--- config.mk ---
export PLATFORM = ihp-sg13g2
export DESIGN_NAME = main_memory_flat
export DESIGN_NICKNAME = d
export VERILOG_FILES = /design/src/rtl/mem_pkg.sv /design/src/rtl/main_memory_if.sv /design/src/rtl/main_memory_mem_array.sv /design/src/rtl/main_memory.sv /design/src/flat_wrapper.sv
export SDC_FILE = /design/constraint.sdc
export NUM_CORES = 2
export LEC_CHECK = 0
export ABC_CLOCK_PERIOD_IN_PS = 1900
export BUFFER_PORTS_ARGS = -buffer_cell sg13g2_buf_2
export CAP_MARGIN = 10
export CELL_PAD_IN_SITES_DETAIL_PLACEMENT = 0
export CELL_PAD_IN_SITES_GLOBAL_PLACEMENT = 1
export CORE_ASPECT_RATIO = 0.6
export CORE_MARGIN = 20
export CORE_UTILIZATION = 47
export CTS_CLUSTER_DIAMETER = 120
export CTS_CLUSTER_SIZE = 7
export DETAILED_ROUTE_END_ITERATION = 7
export GPL_ROUTABILITY_DRIVEN = 0
export GPL_TIMING_DRIVEN = 0
export PLACE_DENSITY_LB_ADDON = 0.1
export SETUP_SLACK_MARGIN = 0.15
export SYNTH_ARGS = -nofsm -noshare
export SYNTH_HDL_FRONTEND = slang
export SYNTH_SLANG_ARGS = --single-unit
--- constraint.sdc ---
create_clock -name clk -period 1.9 [get_ports clk]
set_clock_uncertainty 0.05 [all_clocks]
set_input_delay 0.38 -clock clk [delete_from_list [all_inputs] [get_ports clk]]
set_output_delay 0.38 -clock clk [all_outputs]
set_load 0.01 [all_outputs]
--- src/rtl/mem_pkg.sv ---
// Shared definitions for the processor main memory: default widths,
// derived depth and the word/address types.
package mem_pkg;

   localparam int ADDR_WIDTH = 8;
   localparam int DATA_WIDTH = 8;
   localparam int MEM_DEPTH  = 1 << ADDR_WIDTH;

   typedef logic [DATA_WIDTH-1:0] word_t;
   typedef logic [ADDR_WIDTH-1:0] addr_t;

endpackage

--- src/rtl/main_memory_if.sv ---
// Memory bus between the datapath/control unit (master) and the memory (slave).
interface main_memory_if #(
   parameter int ADDR_WIDTH = mem_pkg::ADDR_WIDTH,
   parameter int DATA_WIDTH = mem_pkg::DATA_WIDTH
);

   logic [ADDR_WIDTH-1:0] address;
   logic [DATA_WIDTH-1:0] dataIn;
   logic                  memWrite;
   logic                  memRead;
   logic [DATA_WIDTH-1:0] dataOut;

   modport master (
      output address,
      output dataIn,
      output memWrite,
      output memRead,
      input  dataOut
   );

   modport slave (
      input  address,
      input  dataIn,
      input  memWrite,
      input  memRead,
      output dataOut
   );

endinterface

--- src/rtl/main_memory_mem_array.sv ---
// Register-based storage array: synchronous whole-array clear, synchronous
// single-word write and an asynchronous (combinational) read.
// Built from flops rather than block RAM because the clear touches every word
// in one edge.
module mem_array #(
   parameter int ADDR_WIDTH = mem_pkg::ADDR_WIDTH,
   parameter int DATA_WIDTH = mem_pkg::DATA_WIDTH
) (
   input  logic                  clk,
   input  logic                  reset,
   input  logic [ADDR_WIDTH-1:0] address,
   input  logic [DATA_WIDTH-1:0] dataIn,
   input  logic                  memWrite,
   output logic [DATA_WIDTH-1:0] rd_data
);

   import mem_pkg::*;

   localparam int DEPTH = 1 << ADDR_WIDTH;

   logic [DATA_WIDTH-1:0] mem_q [DEPTH];
   logic [DATA_WIDTH-1:0] mem_d [DEPTH];

   // Next-state of the array: hold everything, overwrite the addressed word on a write.
   always_comb begin
      mem_d = mem_q;
      if (memWrite) begin
         mem_d[address] = dataIn;
      end
   end

   // Register the array; reset clears every word and wins over any write.
   always_ff @(posedge clk) begin
      if (reset) begin
         mem_q <= '{default: '0};
      end else begin
         mem_q <= mem_d;
      end
   end

   // Read port is purely combinational; the address range exactly matches the depth.
   always_comb begin
      rd_data = mem_q[address];
   end

endmodule

--- src/rtl/main_memory.sv ---
// Unified instruction/data main memory for the 8-bit processor.
// Wraps the storage array and gates the read data with memRead so the
// output bus is zero whenever no read is requested.
module main_memory #(
   parameter int ADDR_WIDTH = mem_pkg::ADDR_WIDTH,
   parameter int DATA_WIDTH = mem_pkg::DATA_WIDTH
) (
   input  logic          clk,
   input  logic          reset,
   main_memory_if.slave  bus
);

   import mem_pkg::*;

   logic [DATA_WIDTH-1:0] rd_data;

   mem_array #(
      .ADDR_WIDTH (ADDR_WIDTH),
      .DATA_WIDTH (DATA_WIDTH)
   ) u_mem_array (
      .clk      (clk),
      .reset    (reset),
      .address  (bus.address),
      .dataIn   (bus.dataIn),
      .memWrite (bus.memWrite),
      .rd_data  (rd_data)
   );

   // Output gating: the stored word appears only while memRead is high.
   always_comb begin
      bus.dataOut = bus.memRead ? rd_data : '0;
   end

endmodule

--- src/flat_wrapper.sv ---
// flat-port wrapper written by rule: the top's interface ports become plain ports
module main_memory_flat import mem_pkg::*;
#(
   parameter int ADDR_WIDTH = mem_pkg::ADDR_WIDTH,
   parameter int DATA_WIDTH = mem_pkg::DATA_WIDTH
)
  (clk, reset, bus_address, bus_dataIn, bus_memWrite, bus_memRead, bus_dataOut);
  main_memory_if #(.ADDR_WIDTH(ADDR_WIDTH), .DATA_WIDTH(DATA_WIDTH)) bus_i ();
  input  logic clk;
  input  logic reset;
  input wire logic [$bits(bus_i.address)-1:0] bus_address;
  input wire logic [$bits(bus_i.dataIn)-1:0] bus_dataIn;
  input wire logic [$bits(bus_i.memWrite)-1:0] bus_memWrite;
  input wire logic [$bits(bus_i.memRead)-1:0] bus_memRead;
  output wire logic [$bits(bus_i.dataOut)-1:0] bus_dataOut;
  assign bus_i.address = bus_address;
  assign bus_i.dataIn = bus_dataIn;
  assign bus_i.memWrite = bus_memWrite;
  assign bus_i.memRead = bus_memRead;
  assign bus_dataOut = bus_i.dataOut;
  main_memory #(.ADDR_WIDTH(ADDR_WIDTH), .DATA_WIDTH(DATA_WIDTH)) u_core (.clk(clk), .reset(reset), .bus(bus_i));
endmodule
# Word level (Yosys, flattened, before mapping)
# Index checks and enable logic that the tools add are counted.
# totals
reg_bits	2048
latchBits	0
ramBits	0
mem_bits_ro	0
output_inout_bits	8
elab_cells	267
mem_count	0
# classes
addsub	0
multipliers	0
div_mod_pow	0
magnitude_cmp	2
eq_ne	0
n_shift	0
muxes	7
bitwise	1
n_reduce_logical	1
# op_table
cell	count
$bwmux 2048	1
$bmux 8 s8	1
$demux 8 s8	1
$mux 8	4
$ge 9x9->1 const B	1
$lt 9x1->1 const B	1
$not 8->9	1
$logic_and 1x1->1	1

# Longest topological paths before layout
# depth
depth_word	6
ltp_mapped	12
depth_no_buf	7

# Hierarchy
# Synthesis repeated with hierarchy kept, for this count alone.
# unflattened
hier_cells	11041
area_unflattened_um2	196878.5
# by_module_without_submodules
module	instances	cells_per_inst	area_per_inst_um2	seq_area_each_um2
mem_array	1	11033	196805.9	100329.1
main_memory	1	8	72.6	0.0

# Worst setup path after synthesis
# No wires, ideal clock.
# synth_timing
kind	input port to output port
from	in bus_address[0]
to	out bus_dataOut[2]
t_arrival_ps	1489
path_slack_ps	-19
stages	9
path_cell_list	buf_16 buf_16 buf_16 mux4_1 mux2_1 a221oi_1 and4_1 and4_1 a21oi_1
# synth_via
elab_chain_cells	5
# synth_rtl
item	line	rtl
start, declared	flat_wrapper.sv:11	input wire logic [$bits(bus_i.address)-1:0] bus_address;
$not 8->9 (implied by the code)	main_memory_mem_array.sv:43	rd_data = mem_q[address];
$bmux 8 s8	main_memory_mem_array.sv:43	
$mux 8 (implied by the code) (2 in a row)	main_memory_mem_array.sv:43	
$mux 8	main_memory.sv:31	bus.dataOut = bus.memRead ? rd_data : '0;
end, declared	flat_wrapper.sv:15	output wire logic [$bits(bus_i.dataOut)-1:0] bus_dataOut;
# No other way between the ends. The select of a mux whose other input is x is not followed.

# Worst setup path after layout
# layout_timing
from	in bus_address[1]
to	out bus_dataOut[5]
# The elaborated chain is that of the path after synthesis.

==> summary.txt <==
Global routing
  • Overall Global Routing Usage: 0.2307
  • Vias in the first global route: 95,450
  • Pin count of the biggest net entering global routing: 9
  • First-pass GRT wire length: between 1,000,000 and 1,500,000 µm
  • Residual overflow from global routing: 0
  • Number of antenna violations at the first check in global routing: 18

Setup path
  • Endpoint type of the worst setup path: output port
  • Critical-path cell with the highest stage delay: buf_1
  • Required time of the critical path: between 1000 and 1500 ps
  • Stage delay of the slowest cell on the critical path: around 500 ps
  • Arrival time reported for the critical path endpoint: about 3000 ps
  • Cell breakdown of the critical path: buf_16 > buf_16 > buf_16 > buf_1 > and2_1 > buf_8 > buf_1 > a221oi_1 > a22oi_1 > nand4_1 > nor4_2 > a21oi_2 > buf_2
  • Maximum fanout encountered on the critical timing path: 8
  • Critical Setup Path Class: input pin to output port
  • Kind of start point of the critical path: input pin
  • Critical path's top delay family: buffers and inverters
  • Crit path buf inv count: 7
  • Cell mode on critical path: buf_16

Clock tree
  • Deepest level of the CTS H-tree: 6
  • Count of hold buffers inserted by post-cts repair: 0
  • CTS sink cnt: 2,048
  • Bufs on Longest Clock Path: 4
  • CTS tree: built
  • Worst-Skew Late Latency: about 450 ps
  • Clock root buffer master: buf_16
  • CTS buffer count: approximately 370
  • Worst-path clk slew: around 20 ps

Detailed routing
  • Detailed Route Iter0 Violations: roughly 11,000
  • DRC violation count after routing: 0
  • Metal3 wire length: 441,700 µm
  • Number of iterations in the first detailed-routing pass: 5
  • Routed Metal2 length: between 200,000 and 300,000 µm
  • Routed wire length: between 800,000 and 900,000 µm
  • Antenna-violating nets left: 0
  • Drt wl/cell: between 60 and 70 µm
  • Vias post-DR: about 100k
  • Metal4 layer wire length in the routed design: slightly above 80,000 µm
  • Post-DR vias/cell: approximately 6.9

Final layout
  • Layout-stage area growth over the synthesis result: 23.71%
  • Sequential cell area: 100,300 µm²
  • Post-route cell area: 246,200 µm²
  • Number of nets in the layout: 14,720
  • Fill count: between 20,000 and 25,000
  • Registers with the most flip-flops: u_core.u_mem_array.mem_q: 2048 flops
  • Register containing the most flip-flops in the final layout: u_core.u_mem_array.mem_q
  • Ratio of cells with drive above 1 in the final layout: 0.1287
  • Max FFs per register: around 2,000
  • Multi-input gate area: 79,750 µm²

Logic synthesis
  • Top-count cell post-synth: nand2_1
  • Portion of the post-synthesis area used by sequential elements: 0.5041
  • Count of warnings emitted by yosys: 1
  • Synthesized area: 199,000 µm²
  • Top-area cell type share of the netlist area: 0.5041
  • Post-synthesis area per instance: 17.55 µm²
  • Post-synthesis sequential element count: between 2,000 and 2,500
  • Ranking of synthesized cells by instance count: nand2_1, a21oi_1, dfrbpq_1, mux4_1, buf_4
  • Dominant register cell in the synthesized netlist: dfrbpq_1
  • Number of unique standard cell types used by synthesis: 37
  • Cell taking the most area after synthesis: dfrbpq_1
  • Number of cells produced by synthesis: 11,340
  • Synth area leaders: dfrbpq_1, nand2_1, mux4_1

Die
  • Die Area: 478,900 µm²
  • Row count: between 100 and 150
  • Die outline width: approximately 880 µm
  • Initial Utilization: 0.4752
  • Number of tap cells added at floorplan: 0
  • Die span in y: around 540 µm
  • Number of top-level pins: 28
  • Standard cell core area: between 400,000 and 500,000 µm²

Timing
  • Slew Limit Fails: 0
  • Number of max-fanout violations in the final report: 6
  • Min Clock Period, post-route: about 3500 ps
  • Final number of hold-violating endpoints: 0
  • PnR worst setup slack: -1592 ps
  • Total negative setup slack: -12,070 ps
  • Slew at the pin with the worst max-slew slack: approximately 730 ps
  • Finish-stage setup viols: 28
  • Max-slew headroom at the worst pin: 0.7088
  • Share of the cycle needed by the critical path after routing: 1.838
  • Unrepaired setup endpoints after global routing: yes
  • Maximum clock rate: about 290 MHz

Power and ir drop
  • PwrDens: roughly 460 nW/µm²
  • Peak ir drop on the vdd network: between 40,000 and 50,000 µV
  • Total leakage power: 12,430 nW

Placement
  • Port-buffer cells: 9
  • Cell area after placement: about 220,000 µm²
  • DP Wirelength: a little over 700,000 µm

Worst hold path
  • Worst min path class: flip-flop to flip-flop

Outcome
  • Violations in the final reports: fanout limit, setup timing
  • Outcome: finished with violations

Run
  • Number of max-cap violations: 0
## path summary, 6_finish.rpt
check                                         to  cells past startpoint  slack [ps]                      startpoint
setup / recovery                  bus_dataOut[5]                     13       -1590                  bus_address[1]
hold reg to reg    u_core.u_mem_array.mem_q[514]                      2         240   u_core.u_mem_array.mem_q[514]
setup reg to reg  u_core.u_mem_array.mem_q[1057]                      2        1270  u_core.u_mem_array.mem_q[1057]
hold / removal     u_core.u_mem_array.mem_q[514]                      2         240   u_core.u_mem_array.mem_q[514]
## area by class of cell
type                            count  share of cell area
Antenna cell                       29           0.0006411
Buffer                           1356             0.08248
Clock buffer                      394             0.07250
Inverter                            8           0.0001916
Multi-Input combinational cell   7931              0.3239
Sequential cell                  2048              0.4075
Tie cell                         2048             0.06037
Timing Repair Buffer              943             0.05247
## where the power goes
part	total (W)	internal, W	switching (W)
clock	0.0458	0.0301	0.0157
sequential	0.0585	0.0585	0.0000197
combinational	0.00792	0.00279	0.00512
## repair_timing
action,CTS,global route
resized for setup,570,142
setup buffers,144,65
gates cloned,0,0
hold endpoints to repair,0,0
setup endpoints to repair,1689,1109
pin swaps,85,63
## stage by stage
| step | utilization | total power [W] | hold WS (ps) | cells | setup WS [ps] |
|---|---|---|---|---|---|
| 4_1_cts | 0.5828 | 0.1107 | 243.1 | 14660 | -1499 |
| 2_1_floorplan | - | 0.06226 | 225.4 | 13390 | -0.6991 |
| 3_3_place_gp | 0.5111 | 0.06484 | 235.0 | 13400 | -1994 |
| 3_5_place_dp | 0.5257 | 0.06582 | 236.8 | 14130 | -4171 |
| 5_1_grt | 0.5874 | 0.1129 | 250.9 | 14730 | -1517 |
| 6_report | 0.5878 | 0.1122 | 242.4 | 14760 | -1592 |
## cell families after synthesis
group	synth area share
AOI/OAI and AO/OA	0.1080
other	0.00003646
buffers and inverters	0.09617
and+or+nand+nor	0.1911
muxes	0.1006
DFF	0.5041
## routing by layer
layer,track usage,share of wire,vias up
Metal3,0.4258,0.49,6984
Metal5,0.06098,0.082,-
Metal2,0.3834,0.33,48610
Metal4,0.04444,0.092,1483
Metal1,-,-,44660
## layout by cell type, fill, tap and decap left out, types with 11 or more instances in the layout
master,n
nor2_1,180
a221oi_1,28
and4_1,14
a21oi_1,2075
buf_16,580
buf_1,995
nor3_1,12
and2_1,30
nand2b_1,68
dfrbpq_1,2048
nor2_2,123
nand2_2,17
mux4_1,499
nand3_1,86
mux2_1,45
nand2_1,4435
and3_1,13
nand4_1,25
o21ai_1,62
tiehi,2048
buf_2,274
antennanp,29
a21oi_2,17
a22oi_1,131
mux2_2,11
buf_8,310
buf_4,534
## worst reg2reg max path, stage by stage, from the launching register on
cell and delay [ps]:
dfrbpq_1 290, nand2_1 90, a21oi_1 80
Note: power is estimated with default switching activity, not from simulation.
